**src/rtl/machine_ctrl.sv**
```systemverilog
// ----------------------------------------------------------------------------
// machine_ctrl
//
// Per-instruction sequencer for the 8-cycle CPU. It follows the phase
// protocol produced by the clock generator (fetch / con_alu), locks onto the
// first fetch=1 it sees, and then steps through S0..S7 once per instruction.
// The datapath strobes are a combinational decode of the current state, the
// IR opcode and the accumulator-zero flag.
//
// While locked, every state leaving edge compares fetch/con_alu with the
// values the generator should be presenting at that phase. Any disagreement
// latches phase_err and drops the sequencer back to IDLE, so it relocks on the
// next fetch=1.
//
// Parameters
//   CHECK_EN   1: phase checking active; 0: checking off, o_phase_err stays 0
//   ALU_PHASE  index k of the state Sk whose leaving edge must see con_alu=1
//
// Ports
//   i_clk          system clock, rising edge
//   i_rst          asynchronous active-high reset
//   i_fetch        1 during the 4 fetch cycles, 0 during the 4 execute cycles
//   i_con_alu      one-cycle ALU strobe, once per 8-cycle period
//   i_opcode[2:0]  000 HLT 001 SKZ 010 ADD 011 AND 100 XOR 101 LDA 110 STO 111 JMP
//   i_zero         accumulator is zero (SKZ condition)
//   o_inc_pc       increment PC
//   o_load_acc     load accumulator from ALU
//   o_load_pc      load PC from IR address field
//   o_rd           memory read
//   o_wr           memory write
//   o_load_ir      load an IR byte from the data bus
//   o_datactl_ena  drive ACC onto the data bus
//   o_halt         CPU halted, sticky until reset
//   o_phase_err    phase misalignment seen, sticky until reset
//   o_state[3:0]   current sequencer state (debug visibility)
// ----------------------------------------------------------------------------
module machine_ctrl #(
    parameter bit          CHECK_EN  = 1'b1,
    parameter int unsigned ALU_PHASE = 4
) (
    input  logic       i_clk,
    input  logic       i_rst,
    input  logic       i_fetch,
    input  logic       i_con_alu,
    input  logic [2:0] i_opcode,
    input  logic       i_zero,
    output logic       o_inc_pc,
    output logic       o_load_acc,
    output logic       o_load_pc,
    output logic       o_rd,
    output logic       o_wr,
    output logic       o_load_ir,
    output logic       o_datactl_ena,
    output logic       o_halt,
    output logic       o_phase_err,
    output logic [3:0] o_state
);

    // S0..S7 occupy codes 1..8 so the phase index is simply code-1 (mod 8).
    typedef enum logic [3:0] {
        ST_IDLE = 4'd0,
        ST_S0   = 4'd1,
        ST_S1   = 4'd2,
        ST_S2   = 4'd3,
        ST_S3   = 4'd4,
        ST_S4   = 4'd5,
        ST_S5   = 4'd6,
        ST_S6   = 4'd7,
        ST_S7   = 4'd8,
        ST_HALT = 4'd9
    } state_t;

    localparam logic [2:0] ALU_IDX = 3'(ALU_PHASE);

    state_t     r_state;
    logic       r_phase_err;

    logic       w_in_seq;
    logic [2:0] w_phase;
    logic       w_exp_fetch;
    logic       w_exp_alu;
    logic       w_mismatch;
    state_t     w_seq_next;

    logic       w_op_hlt;
    logic       w_op_skz;
    logic       w_op_alu;
    logic       w_op_sto;
    logic       w_op_jmp;

    logic       w_inc_pc;
    logic       w_load_acc;
    logic       w_load_pc;
    logic       w_rd;
    logic       w_wr;
    logic       w_load_ir;
    logic       w_datactl_ena;

    // ------------------------------------------------------------------
    // Phase tracking
    // ------------------------------------------------------------------
    assign w_in_seq = (r_state >= ST_S0) && (r_state <= ST_S7);

    // S7 is code 8, whose low bits are 0; subtracting 1 wraps it to 7.
    assign w_phase = r_state[2:0] - 3'd1;

    // fetch is high for the generator slots lining up with S7, S0, S1, S2.
    assign w_exp_fetch = (w_phase == 3'd0) || (w_phase == 3'd1) ||
                         (w_phase == 3'd2) || (w_phase == 3'd7);
    assign w_exp_alu   = (w_phase == ALU_IDX);

    assign w_mismatch = CHECK_EN && w_in_seq &&
                        ((i_fetch != w_exp_fetch) || (i_con_alu != w_exp_alu));

    assign w_seq_next = (r_state == ST_S7) ? ST_S0 : state_t'(r_state + 4'd1);

    // ------------------------------------------------------------------
    // Opcode classes
    // ------------------------------------------------------------------
    assign w_op_hlt = (i_opcode == 3'b000);
    assign w_op_skz = (i_opcode == 3'b001);
    assign w_op_alu = (i_opcode == 3'b010) || (i_opcode == 3'b011) ||
                      (i_opcode == 3'b100) || (i_opcode == 3'b101);
    assign w_op_sto = (i_opcode == 3'b110);
    assign w_op_jmp = (i_opcode == 3'b111);

    // ------------------------------------------------------------------
    // Sequencer state and sticky error flag
    // ------------------------------------------------------------------
    always_ff @(posedge i_clk or posedge i_rst) begin
        if (i_rst) begin
            r_state     <= ST_IDLE;
            r_phase_err <= 1'b0;
        end else begin
            case (r_state)
                ST_IDLE: begin
                    if (i_fetch) begin
                        r_state <= ST_S0;
                    end
                end
                ST_HALT: begin
                    r_state <= ST_HALT;
                end
                default: begin
                    // A misaligned edge wins over everything, including the
                    // HLT exit from S3: we cannot trust the opcode then.
                    if (w_mismatch) begin
                        r_phase_err <= 1'b1;
                        r_state     <= ST_IDLE;
                    end else if ((r_state == ST_S3) && w_op_hlt) begin
                        r_state <= ST_HALT;
                    end else begin
                        r_state <= w_seq_next;
                    end
                end
            endcase
        end
    end

    // ------------------------------------------------------------------
    // Strobe decode. rd and wr/datactl_ena are never set in the same state
    // for the same opcode class, which keeps the bus free of contention.
    // ------------------------------------------------------------------
    always_comb begin
        w_inc_pc      = 1'b0;
        w_load_acc    = 1'b0;
        w_load_pc     = 1'b0;
        w_rd          = 1'b0;
        w_wr          = 1'b0;
        w_load_ir     = 1'b0;
        w_datactl_ena = 1'b0;
        case (r_state)
            ST_S0: begin
                w_rd      = 1'b1;
                w_load_ir = 1'b1;
            end
            ST_S1: begin
                w_rd      = 1'b1;
                w_load_ir = 1'b1;
                w_inc_pc  = 1'b1;
            end
            ST_S3: begin
                w_inc_pc = !w_op_hlt;
            end
            ST_S4: begin
                w_load_pc     = w_op_jmp;
                w_rd          = w_op_alu;
                w_datactl_ena = w_op_sto;
            end
            ST_S5: begin
                w_rd          = w_op_alu;
                w_load_acc    = w_op_alu;
                w_inc_pc      = (w_op_skz && i_zero) || w_op_jmp;
                w_load_pc     = w_op_jmp;
                w_wr          = w_op_sto;
                w_datactl_ena = w_op_sto;
            end
            ST_S6: begin
                w_datactl_ena = w_op_sto;
                w_rd          = w_op_alu;
            end
            ST_S7: begin
                w_inc_pc = w_op_skz && i_zero;
            end
            default: begin
            end
        endcase
    end

    assign o_inc_pc      = w_inc_pc;
    assign o_load_acc    = w_load_acc;
    assign o_load_pc     = w_load_pc;
    assign o_rd          = w_rd;
    assign o_wr          = w_wr;
    assign o_load_ir     = w_load_ir;
    assign o_datactl_ena = w_datactl_ena;
    assign o_halt        = (r_state == ST_HALT);
    assign o_phase_err   = r_phase_err;
    assign o_state       = r_state;

endmodule

```
**config.mk**
```make
export PLATFORM = ihp-sg13g2
export DESIGN_NAME = machine_ctrl
export DESIGN_NICKNAME = d
export VERILOG_FILES = /design/src/rtl/machine_ctrl.sv
export SDC_FILE = /design/constraint.sdc
export NUM_CORES = 1
export LEC_CHECK = 0
export BUFFER_PORTS_ARGS = -buffer_cell sg13g2_buf_2
export CORE_AREA = 25 25 88 91
export DETAILED_ROUTE_END_ITERATION = 10
export DIE_AREA = 0 0 113 116
export PLACE_DENSITY = 0.46
export SLEW_MARGIN = 40
export SYNTH_ARGS = -nofsm -noshare
export SYNTH_HDL_FRONTEND = slang
export SYNTH_SLANG_ARGS = --single-unit
```
**constraint.sdc**
```tcl
create_clock -name i_clk -period 0.8 [get_ports i_clk]
set_input_delay 0 -clock i_clk [delete_from_list [all_inputs] [get_ports i_clk]]
set_output_delay 0 -clock i_clk [all_outputs]
set_load 0.01 [all_outputs]
```
== Word level (Yosys, flattened, before mapping) ==
Cells that the tools add are included.

* Output and inout bits: 13
* Bits in registers: 5

* Equal/unequal tests: 22
* Mux-type cells: 12
* Add/sub/neg operators: 2
* Bitwise logic cells: 1
* Reduce and logical (&&, ||, !) cells: 21
* $lt $le $gt $ge: 2

{| class="wikitable"
|+ Operators by type and width
! kind !! count
|-
| $eq 3x3->1 const B || 6
|-
| $eq 4x3->1 const B || 4
|-
| $mux 4 || 4
|-
| $eq 3x2->1 const B || 3
|-
| $eq 4x4->1 const B || 2
|-
| $logic_or 1x1->1 || 8
|-
| $pmux 4 s2 || 1
|-
| $eq 3x1->1 const B || 2
|-
| $logic_not 3->1 || 2
|-
| $reduce_or 2->1 || 3
|-
| $mux 1 || 5
|-
| $add 4x1->4 const B || 1
|-
| $eq 4x1->1 const B || 1
|-
| $eq 4x2->1 const B || 1
|-
| $ge 4x1->1 const B || 1
|-
| $le 4x4->1 const B || 1
|-
| $logic_and 1x1->1 || 4
|-
| $logic_not 4->1 || 1
|-
| $pmux 1 s4 || 1
|-
| $reduce_or 3->1 || 1
|-
| $sub 3x1->3 const B || 1
|-
| $ne 1x1->1 || 2
|-
| $ne 2x2->1 const B || 1
|-
| $pmux 1 s2 || 1
|-
| other kinds (3) || 3
|}

== Longest topological paths before layout ==
Gate-level depths: netlist of run 1.

* Depth in word-level cells: 10
* Depth in mapped cells: 5
* Mapped depth without buffers: 4

== Worst setup path before layout of run 1 ==
No wires, ideal clock.

* Kind: reg-to-reg
* Start: register r_state[2], in the netlist o_state[2]
* End: register r_phase_err, in the netlist o_phase_err
* Library setup time: 118 ps
* Stages on the path, launching flop included: 5
* Clock period less this slack: 886 ps
* Slack: -86 ps
* Data arrival time: 768 ps
* Path buffers: 0
* Path through: dfrbpq_1 nor2b_2 nor2b_2 a221oi_1 a21o_1

* Word-level cells in the longest chain between the ends: 9
* Elaborated cells between the ends (all ways): 21
* Those cells by class: 1 x add/sub; 2 x order compare; 7 x eq/ne; 1 x bitwise; 10 x reduce/logical

{| class="wikitable"
|+ RTL lines
! element !! line !! RTL
|-
| start: declaration || 75 || <nowiki>state_t r_state;</nowiki>
|-
| start signal: assignment || 153 || <nowiki>r_state <= w_seq_next;</nowiki>
|-
| $sub 3x1->3 || 105 || <nowiki>assign w_phase = r_state[2:0] - 3'd1;</nowiki>
|-
| $eq 3x1->1 / $logic_not 3->1 (equally long branches) || 108 || <nowiki>assign w_exp_fetch = (w_phase == 3'd0) || (w_phase == 3'd1) ||</nowiki>
|-
| $logic_or 1x1->1 (2 in a row) || 108 ||
|-
| $logic_or 1x1->1 || 109 || <nowiki>(w_phase == 3'd2) || (w_phase == 3'd7);</nowiki>
|-
| $ne 1x1->1 || 113 || <nowiki>((i_fetch != w_exp_fetch) || (i_con_alu != w_exp_alu));</nowiki>
|-
| $logic_or 1x1->1 || 113 ||
|-
| $logic_and 1x1->1 || 112 || <nowiki>assign w_mismatch = CHECK_EN && w_in_seq &&</nowiki>
|-
| $reduce_and 2->1 (no line) * || -- ||
|-
| end signal: assignment || 133 || <nowiki>r_phase_err <= 1'b0;</nowiki>
|-
| end signal: assignment || 148 || <nowiki>r_phase_err <= 1'b1;</nowiki>
|-
| end: declaration || 76 || <nowiki>logic r_phase_err;</nowiki>
|}

Every way passes the cells marked *; elsewhere a longest branch is shown, timed or not.
A chain may end at the register's enable or synchronous reset.

== Worst setup path after layout of run 1 ==
* Start: register r_state[2], in the netlist o_state[2]
* End: register r_state[3], in the netlist o_state[3]

* Word-level cells in the longest chain between the ends: 10
* Elaborated cells between the ends (all ways): 27
* Those cells by class: 2 x add/sub; 2 x order compare; 10 x eq/ne; 4 x mux; 9 x reduce/logical

{| class="wikitable"
|+ RTL lines
! element !! line !! RTL
|-
| $sub 3x1->3 || 105 ||
|-
| $eq 3x1->1 / $logic_not 3->1 (equally long branches) || 108 ||
|-
| $logic_or 1x1->1 (2 in a row) || 108 ||
|-
| $logic_or 1x1->1 || 109 ||
|-
| $ne 1x1->1 || 113 ||
|-
| $logic_or 1x1->1 || 113 ||
|-
| $logic_and 1x1->1 || 112 ||
|-
| $mux 4 || 147 || <nowiki>if (w_mismatch) begin</nowiki>
|-
| $pmux 4 s2 || 135 || <nowiki>case (r_state)</nowiki>
|}

Parallel ways exist; a longest one is shown, timed or not.

==> metrics, run 1 <==
final core occ=0.4371; period utilization=1.180; Rows=17; commonest non-fill, non-tap cell in the layout=buf_1; DP HPWL=2.157 mm; CP endpoint kind=flip-flop; Leak=152.3 nW; Rel. slew slack=0.9354; Power per Cell Area=1085 nW/um^2; max-fanout violation count=0; CTS tree=done; Avg WL per Cell=20.40 um; Data required, critical path=0.81 ns; drt initial violations=37; CTS Buf Count=3; Sequential Area=252.2 um^2; f_max=1060 MHz; Slew Limit Fails=0; Setup CP Type=flip-flop to flip-flop; Yosys Warn Count=1; Final Hold Viols=0; Synth Cell Area=899.9 um^2; Final Skew=0.008207 ns; core area=4010 um^2; Seq cells post-synth=5; Net Count, Synth=81; Max clock buf depth=2; RSZ-0062 raised after global routing=yes; first-pass GRT wire length=4.852 mm; Worst Tran Pin Value=0.1620 ns; # IOs=21; Yosys cell types=23; CP startpoint kind=flip-flop; Setup TNS=-1.332 ns; DRC=0; Global Route Usage Sum=0.03272; Seq/Total Area, Yosys=0.2722; Port Buf Inserts=20; Worst Path Arrival=0.95 ns; worst IR drop on VDD=0.005594 V; cell count after synthesis=73; Initial Utilization=0.2244; clk sink count=5; DIE WIDTH=113 um; Area Overhead vs Synth=94.76%; clk root buf=buf_2; worst hold path type=primary input to async pin; Vias per Instance=4.893; Pre-Repair DR Iteration Count=3; total congestion overflow=0; worst-skew pair later-pin latency=0.15 ns; max_cap viols=0; min Tclk post-route=0.9437 ns; n_diodes=0; routed via count=734; synthesized area per cell=12.33 um^2; CP peak stage delay=0.21 ns; setup ws final=-0.1437 ns; cells along the critical path=nor2b_2 > nor2b_2 > a221oi_1 > buf_2 > a221oi_1; GPL Wtd Cong=0.5279; vias in the first global route=781; antenna violation net count after detailed routing=0; failing checks=negative setup slack; Die Ht=116 um; CP max-delay cell=dfrbpq_2; CP Max Fanout=4; share of cells above drive strength 1=0.4133; Tapcells=0; clock-pin slew on the worst setup and hold paths=0.04 ns; Die ar.=13110 um^2; multi-input gate area in the final layout=675.0 um^2; largest net degree at the start of global routing=8; CTS H-Tree Depth=1; setup violators final=13; outcome=finished with violations; final wirelength=3.060 mm; initial antenna violation count=0; FILL cells=266; nets@finish=159; most frequent cells in the layout=38 x buf_1, 32 x buf_2, 9 x o21ai_1
[synthesized netlist by cell type]
| cell | instances | area share |
|---|---|---|
| nor2_1 | 4 | 0.032 |
| a22oi_1 | 1 | 0.012 |
| dfrbpq_1 | 5 | 0.27 |
| nand2_1 | 6 | 0.048 |
| mux2_1 | 1 | 0.020 |
| xnor2_1 | 3 | 0.048 |
| nor4_1 | 2 | 0.024 |
| and2_1 | 1 | 0.010 |
| nor3_1 | 5 | 0.050 |
| a221oi_1 | 4 | 0.065 |
| nand2b_1 | 3 | 0.030 |
| or3_1 | 1 | 0.014 |
| inv_1 | 4 | 0.024 |
| nor2b_1 | 5 | 0.050 |
| or2_1 | 2 | 0.020 |
| o21ai_1 | 9 | 0.091 |
| buf_1 | 2 | 0.016 |
| buf_2 | 2 | 0.020 |
| nand3_1 | 5 | 0.050 |
| a21o_1 | 2 | 0.028 |
| a21oi_1 | 3 | 0.030 |
| nand3b_1 | 1 | 0.014 |
| nor2b_2 | 2 | 0.028 |
[stage by stage]
| stage | hold WS (ns) | setup WS [ns] | total power, mW | instances | cell area, um^2 |
|---|---|---|---|---|---|
| after floorplan | 0.03930 | -0.05474 | 0.8692 | 73 | 903.6 |
| after global placement | 0.2088 | -0.1154 | 1.240 | 117 | 1266 |
| after detailed placement | 0.2127 | -0.1208 | 1.238 | 117 | 1266 |
| after CTS | 0.1749 | -0.1389 | 1.749 | 148 | 1647 |
| after global routing | 0.1861 | -0.2380 | 2.062 | 150 | 1753 |
| final | 0.1665 | -0.1437 | 1.902 | 150 | 1753 |
[cells by family (layout without fill, tap and decap cells)]
family	count (synthesis)	count (layout)	share of synthesized area
multiplexers	1	1	0.02016
XOR/XNOR	3	3	0.04839
AO/OA/AOI/OAI	19	19	0.2258
AND/OR/NAND/NOR	37	37	0.3730
flip-flops	5	5	0.2722
buffers and inverters	8	85	0.06049
[layer usage]
layer | track usage | wire length (um)
Metal3 | 0.05487 | 1381
Metal2 | 0.07806 | 1675
Metal5 | 0 | 0
Metal4 | 0 | 4
[worst max-delay path, delay by kind of cell (launching register included)]
kind,cells,cell delay (ns)
flip-flops,1,0.21
buffers and inverters,1,0.12
AND/OR/NAND/NOR,2,0.25
AO/OA/AOI/OAI,2,0.22
[layout make-up]
class                      instances  share of cell area
multi-input combinational         60              0.3851
clock inverter                     1            0.003106
inverter                           4             0.01346
clock buffer                       3             0.01553
timing repair buffer              77              0.4389
sequential                         5              0.1439
[path summary, 6_finish.rpt]
kind                       cells past startpoint               startpoint  slack, ns                      end
min                                            2                    i_rst       0.17   o_state[1]$_DFFE_PP0P_
min reg2reg                                    1  o_phase_err$_DFFE_PP0P_       0.28  o_phase_err$_DFFE_PP0P_
max                                            5   o_state[2]$_DFFE_PP0P_      -0.14   o_state[3]$_DFFE_PP0P_
max reg2reg                                    5   o_state[2]$_DFFE_PP0P_      -0.14   o_state[3]$_DFFE_PP0P_
max in group asynchronous                      2                    i_rst       0.60   o_state[0]$_DFFE_PP0P_
min in group i_clk                             4                  i_fetch       0.18   o_state[0]$_DFFE_PP0P_
[flip-flops by register name, indices dropped and copies added (netlist names)]
register / count
o_phase_err: 1
o_state: 4
[power breakdown]
group          total, mW  internal (mW)  switching, mW
registers          0.471          0.418         0.0531
logic               1.29          0.737          0.548
clock network      0.146         0.0774         0.0687
total               1.90           1.23          0.670
[repair_timing]
item,4_1_cts,5_1_grt
setup endpoints to repair,13,13
hold buffers,0,0
setup buffers,28,5
resized for setup,24,15
pin swaps,16,13
(Power assumes the default switching activity.)
==> run 2, diff against run 1 <==
--- a/config.mk
+++ b/config.mk
@@ -5,11 +5,11 @@
 export SDC_FILE = /design/constraint.sdc
 export NUM_CORES = 1
 export LEC_CHECK = 0
-export BUFFER_PORTS_ARGS = -buffer_cell sg13g2_buf_2
 export CORE_AREA = 25 25 88 91
 export DETAILED_ROUTE_END_ITERATION = 10
 export DIE_AREA = 0 0 113 116
-export PLACE_DENSITY = 0.46
+export DONT_BUFFER_PORTS = 1
+export PLACE_DENSITY = 0.4
 export SLEW_MARGIN = 40
 export SYNTH_ARGS = -nofsm -noshare
 export SYNTH_HDL_FRONTEND = slang
==> run 2 against run 1 <==
- the flow still finishes with violations (negative setup slack)
- clock skew down 0.0027 ns
- flip-flop and latch count unchanged
- hold slack got worse by 0.077 ns
- critical path depth is 1 higher
- power shrank 13%
- clock-buffer cell count unchanged
- setup slack better by 0.0021 ns
- via count decreased by 4.8%
- highest routed layer unchanged
==> metrics, run 2 (same netlist as run 1, synthesis figures left out) <==
min Tclk post-route=0.9415 ns (-0.002139 ns); CP peak stage delay=0.21 ns (about the same); CP endpoint kind=output port; Global Route Usage Sum=0.03202 (-0.0007045); hold_ws=0.08989 ns (-0.07663 ns); CP max-delay cell=dfrbpq_2; routed via count=699 (-4.8%); Max clock buf depth=2 (unchanged); DP HPWL=2.239 mm (+3.8%); total congestion overflow=0 (unchanged); Die Ht=116 um (unchanged); Initial Utilization=0.2244 (unchanged); CTS tree=done; DRC=0 (unchanged); Worst Path Buf+Inv=3 (+2); Vias per Instance=5.825 (+19%); antenna violation net count after detailed routing=0 (unchanged); setup ws final=-0.1415 ns (+0.002139 ns); period utilization=1.177 (-0.002674); clk sink count=5 (unchanged); most frequent cells in the layout=26 x buf_1, 15 x buf_2, 9 x o21ai_1; RSZ-0062 raised after global routing=yes; vias in the first global route=705 (-9.7%); CP startpoint kind=flip-flop; f_max=1062 MHz (+0.23%); clk root buf=buf_2; Setup CP Type=flip-flop to output port; Final Hold Viols=0 (unchanged); final wirelength=2.948 mm (-3.7%); worst hold path type=primary input to async pin; Cell Count, Final, Fillers Out=120 (-20%); worst IR drop on VDD=0.006133 V (+9.6%); nets@finish=129 (-19%); Setup TNS=-1.134 ns (+0.1983 ns); Worst Tran Pin Value=0.1643 ns (+0.002331 ns); n_diodes=0 (unchanged); Inst Count DP=103 (-12%); largest net degree at the start of global routing=9 (+1); clock-pin slew on the worst setup and hold paths=0.04 ns (about the same); Crit path top cell by count=buf_2; CP Max Fanout=5 (+1); failing checks=negative setup slack; Leak=164.9 nW (+8.3%); Rows=17 (unchanged); cell family with most CP delay=buffers and inverters; worst-skew pair later-pin latency=0.15 ns (about the same); Worst Path Arrival=0.94 ns (about the same); commonest non-fill, non-tap cell in the layout=buf_1; Power per Cell Area=1096 nW/um^2 (+0.95%); DIE WIDTH=113 um (unchanged); Data required, critical path=0.80 ns (about the same); max_cap viols=0 (unchanged); core area=4010 um^2 (unchanged); share of cells above drive strength 1=0.3667 (-0.04667); drt initial violations=63 (+70%); Avg WL per Cell=24.57 um (+20%); Die ar.=13110 um^2 (unchanged); max-fanout violation count=0 (unchanged); CTS Hold Buffers Added=0 (unchanged); Pre-Repair DR Iteration Count=4 (+1); cells along the critical path=buf_2 > nor2b_2 > nand3_1 > buf_4 > nor3_2 > buf_2; CTS Buf Count=3 (unchanged); first-pass GRT wire length=4.615 mm (-4.9%); initial antenna violation count=0 (unchanged); Largest register FFs=4 (unchanged); Rel. slew slack=0.9345 (about the same); Area Overhead vs Synth=66.94%; Final Skew=0.005549 ns (-0.002658 ns); Port Buf Inserts=0 (-100%); GPL Wtd Cong=0.4973 (-5.8%); CTS H-Tree Depth=1 (unchanged); outcome=finished with violations; Slew Limit Fails=0 (unchanged); # IOs=21 (unchanged); setup violators final=12 (-1); Tapcells=0 (unchanged); final core occ=0.3747 (-0.06244)
## run 2: layout make-up
cell class / instances / area, um^2
clock inverters: 1 / 5.443
inverters: 4 / 23.59
repair buffers: 47 / 522.5
fillers: 278 / 2508
flip-flops and latches: 5 / 252.2
multi-input cells: 60 / 671.3
clock buffers: 3 / 27.22
## run 2: stage by stage
| stage | total power, mW | area (um^2) | setup WS [ns] |
|---|---|---|---|
| floorplan | 0.8692 | 903.6 | -0.05474 |
| CTS | 1.581 | 1421 | -0.1337 |
| global route | 1.783 | 1502 | -0.2445 |
| global placement | 1.197 | 1138 | -0.1035 |
| detailed placement | 1.199 | 1138 | -0.1180 |
| finish | 1.646 | 1502 | -0.1415 |
## run 2: power by group
group	internal, mW	switching (mW)
clock network	0.0774	0.0685
logic	0.535	0.498
registers	0.418	0.0499
## run 2: timing repair
item / in CTS / in global routing
gates resized for setup: 31 / 6
hold endpoints to repair: 0 / 0
setup buffers: 8 / 6
setup endpoints to repair: 13 / 13
pin swaps: 10 / 4
## run 2: worst paths after layout
kind	startpoint	endpoint	slack (ns)	depth (start not counted)
min in group i_clk	i_con_alu	o_state[0]$_DFFE_PP0P_	0.09	3
max in group asynchronous	i_rst	o_state[1]$_DFFE_PP0P_	0.68	1
hold / removal	i_rst	o_state[0]$_DFFE_PP0P_	0.09	1
hold reg to reg	o_phase_err$_DFFE_PP0P_	o_phase_err$_DFFE_PP0P_	0.32	1
setup / recovery	o_state[2]$_DFFE_PP0P_	o_load_pc	-0.14	6
setup reg to reg	o_state[2]$_DFFE_PP0P_	o_phase_err$_DFFE_PP0P_	-0.14	6
## run 2: layer usage
layer | global-route usage | vias to the layer above | wire length (um)
Metal1 | - | 360 | -
Metal4 | 0.0007032 | 0 | 21
Metal5 | 0 | - | 0
Metal3 | 0.05319 | 10 | 1383
Metal2 | 0.07630 | 329 | 1542
==> run 3, diff against run 2 <==
--- a/config.mk
+++ b/config.mk
@@ -9,7 +9,7 @@
 export DETAILED_ROUTE_END_ITERATION = 10
 export DIE_AREA = 0 0 113 116
 export DONT_BUFFER_PORTS = 1
-export PLACE_DENSITY = 0.4
+export PLACE_DENSITY = 0.39
 export SLEW_MARGIN = 40
 export SYNTH_ARGS = -nofsm -noshare
 export SYNTH_HDL_FRONTEND = slang
==> constraint.sdc (replaced) <==
create_clock -name i_clk -period 1.1 [get_ports i_clk]
set_input_delay 0 -clock i_clk [delete_from_list [all_inputs] [get_ports i_clk]]
set_output_delay 0 -clock i_clk [all_outputs]
set_load 0.01 [all_outputs]
==> run 3 against run 2 <==
- the flow now finishes without violations
- hold slack worse by 0.055 ns
- die area stayed put
- final cell count down 28%
- clock power is 30% lower
- sequential share of layout area rose by 6.6 points
- cell area decreased by 29%
- combinational power fell by 57%
- global-route usage decreased by 0.43 points
- via count decreased by 21%
- setup slack improved by 0.25 ns
- first-iteration DRC count decreased by 1.6%
- power is 46% lower
- critical path type unchanged
- critical endpoint is now o_load_acc
==> metrics, run 3 (same netlist as run 1, synthesis figures left out) <==
internal reg-to-reg setup slack=0.11 ns (+0.25 ns); Tapcells=0 (unchanged); outcome=finished clean; CP startpoint kind=flip-flop; GPL Wtd Cong=0.4915 (-1.2%); clk root buf=buf_2; share of cells above drive strength 1=0.2184 (-0.1483); Rows=17 (unchanged); Worst Path Arrival=1.00 ns (+0.06 ns); CP endpoint kind=output port; Logic pwr share=0.495 (-0.132); worst hold path startpoint=i_opcode[0]; Slew Limit Fails=0 (unchanged); Avg WL per Cell=29.54 um (+20%); Sw Pwr=0.3577 mW (-42%); CTS Hold Buffers Added=0 (unchanged); most frequent cells in the layout=9 x o21ai_1, 8 x buf_1, 7 x buf_2; f_max=1005 MHz; final core occ=0.2652 (-0.1095); setup violators final=0 (-12); # IOs=21 (unchanged); Final Skew=0.006297 ns (+0.0007471 ns); Initial Utilization=0.2244 (unchanged); CP max-delay cell=dfrbpq_1; final wirelength=2.570 mm (-13%); Post-Place Worst Slack=0.08674 ns (+0.2048 ns); max_cap viols=0 (unchanged); Global Route Usage Sum=0.02771 (-0.004305); CP Max Fanout=7 (+2); CTS tree=done; first-pass GRT wire length=3.924 mm (-15%); Rel. slew slack=0.9014 (-0.03310); clk sink count=5 (unchanged); internal power=0.5302 mW (-49%); Power per Cell Area=835.3 nW/um^2 (-24%); antenna violation net count after detailed routing=0 (unchanged); worst IR drop on VDD=0.001271 V (-79%); Vias per Instance=6.379 (+9.5%); Sequential Area=248.6 um^2 (-1.4%); n_diodes=0 (unchanged); Metal3 WL=1.235 mm (-11%); R2R Path Start=o_state[2]$_DFFE_PP0P_; CTS H-Tree Depth=1 (unchanged); worst-case reg-to-reg path depth=5 (-1); Seq pwr share=0.390 (+0.106); RR Endpoint=o_state[1]$_DFFE_PP0P_; nets@finish=96 (-26%); setup ws final=0.1048 ns (+0.2463 ns); DP HPWL=2.071 mm (-7.5%); Die ar.=13110 um^2 (unchanged); Metal4 wire length=9 um (-57%); Hold Crit Depth=1; Die Ht=116 um (unchanged); FILL cells=298 (+7.2%); Max clock buf depth=2 (unchanged); drt initial violations=62 (-1.6%); Crit path top cell by count=buf_1; Setup CP Type=flip-flop to output port; largest net degree at the start of global routing=9 (unchanged); Port Buf Inserts=0 (unchanged); initial antenna violation count=0 (unchanged); clock power share=0.115 (+0.026); CTS Buf Count=3 (unchanged); cells along the critical path=buf_2 > buf_1 > inv_1 > nor4_1 > buf_1; Area Overhead vs Synth=18.15%; clock-pin slew on the worst setup and hold paths=0.04 ns (about the same); commonest non-fill, non-tap cell in the layout=o21ai_1; period utilization=0.9048; Metal2 WL=1.325 mm (-14%); vias in the first global route=591 (-16%); max-fanout violation count=0 (unchanged); Data required, critical path=1.10 ns (+0.30 ns); Leak=185.2 nW (+12%); total congestion overflow=0 (unchanged); DRC=0 (unchanged); WHS Endpoint=o_wr; Largest register FFs=4 (unchanged); core area=4010 um^2 (unchanged); DIE WIDTH=113 um (unchanged); multi-input gate area in the final layout=636.9 um^2 (-5.1%); Worst Tran Pin Value=0.2473 ns (+0.08299 ns); Pre-Repair DR Iteration Count=4 (unchanged); Final Hold Viols=0 (unchanged); sw frac=0.4028 (+0.02853); worst-skew pair later-pin latency=0.14 ns (about the same); min Tclk post-route=0.9952 ns; worst hold path type=primary input to output port; routed via count=555 (-21%); CP peak stage delay=0.22 ns (about the same)
-- run 3: metal layers --
metal	track usage	vias up	part of all wire
Metal5	0	-	0
Metal4	0	0	0.0035
Metal3	0.04563	2	0.48
Metal2	0.06716	265	0.52
Metal1	-	288	-
-- run 3: area by class of cell --
type                       instances  share of cell area
clock buffer                       3             0.02560
sequential                         5              0.2338
inverter                           4             0.02048
timing repair buffer              14              0.1160
clock inverter                     1            0.005119
multi-input combinational         60              0.5990
-- run 3: how the worst max path moves through the flow --
| stage | end | slack (ns) | cells after the start | start |
|---|---|---|---|---|
| 2_1_floorplan | o_phase_err$_DFFE_PP0P_ | 0.21 | 4 | o_state[2]$_DFFE_PP0P_ |
| 5_1_grt | o_load_acc | -0.003 | 5 | o_state[2]$_DFFE_PP0P_ |
| 3_5_place_dp | o_state[0]$_DFFE_PP0P_ | 0.09 | 6 | o_state[1]$_DFFE_PP0P_ |
| 6_report | o_load_acc | 0.10 | 5 | o_state[2]$_DFFE_PP0P_ |
| 4_1_cts | o_datactl_ena | -0.04 | 4 | o_state[2]$_DFFE_PP0P_ |
| 3_3_place_gp | o_state[0]$_DFFE_PP0P_ | 0.07 | 6 | o_state[1]$_DFFE_PP0P_ |
-- run 3: through the flow --
stage	area [um^2]	setup TNS, ns	instances	power (mW)	hold slack [ns]
final	1063	0	87	0.8881	0.03453
after global routing	1063	-0.003384	87	0.9648	0.04169
after CTS	999.7	-0.1256	86	0.8694	0.05422
after detailed placement	967.1	0	82	0.7673	0.05424
after global placement	967.1	0	82	0.7722	0.05413
after floorplan	899.9	0	73	0.6272	0.03930
-- run 3: worst max-delay path: cells and delay by family, from the launching register on --
family                 cells  cell delay [ns]
buffers and inverters      4             0.48
DFF                        1             0.22
and+or+nand+nor            1             0.15
-- run 3: repair_timing --
item | 4_1_cts | 5_1_grt
endpoints found under the setup margin | 3 | 8
setup buffers | 0 | 1
pin swaps | 0 | 1
resized for setup | 0 | 11
-- run 3: power groups by stage --
| stage | Clock (mW) | Combinational [mW] | Sequential (mW) |
|---|---|---|---|
| 4_1_cts | 0.104 | 0.420 | 0.346 |
| 3_3_place_gp | 0 | 0.423 | 0.349 |
| 6_report | 0.102 | 0.439 | 0.346 |
| 2_1_floorplan | 0 | 0.295 | 0.332 |
| 3_5_place_dp | 0 | 0.419 | 0.348 |
| 5_1_grt | 0.112 | 0.497 | 0.356 |
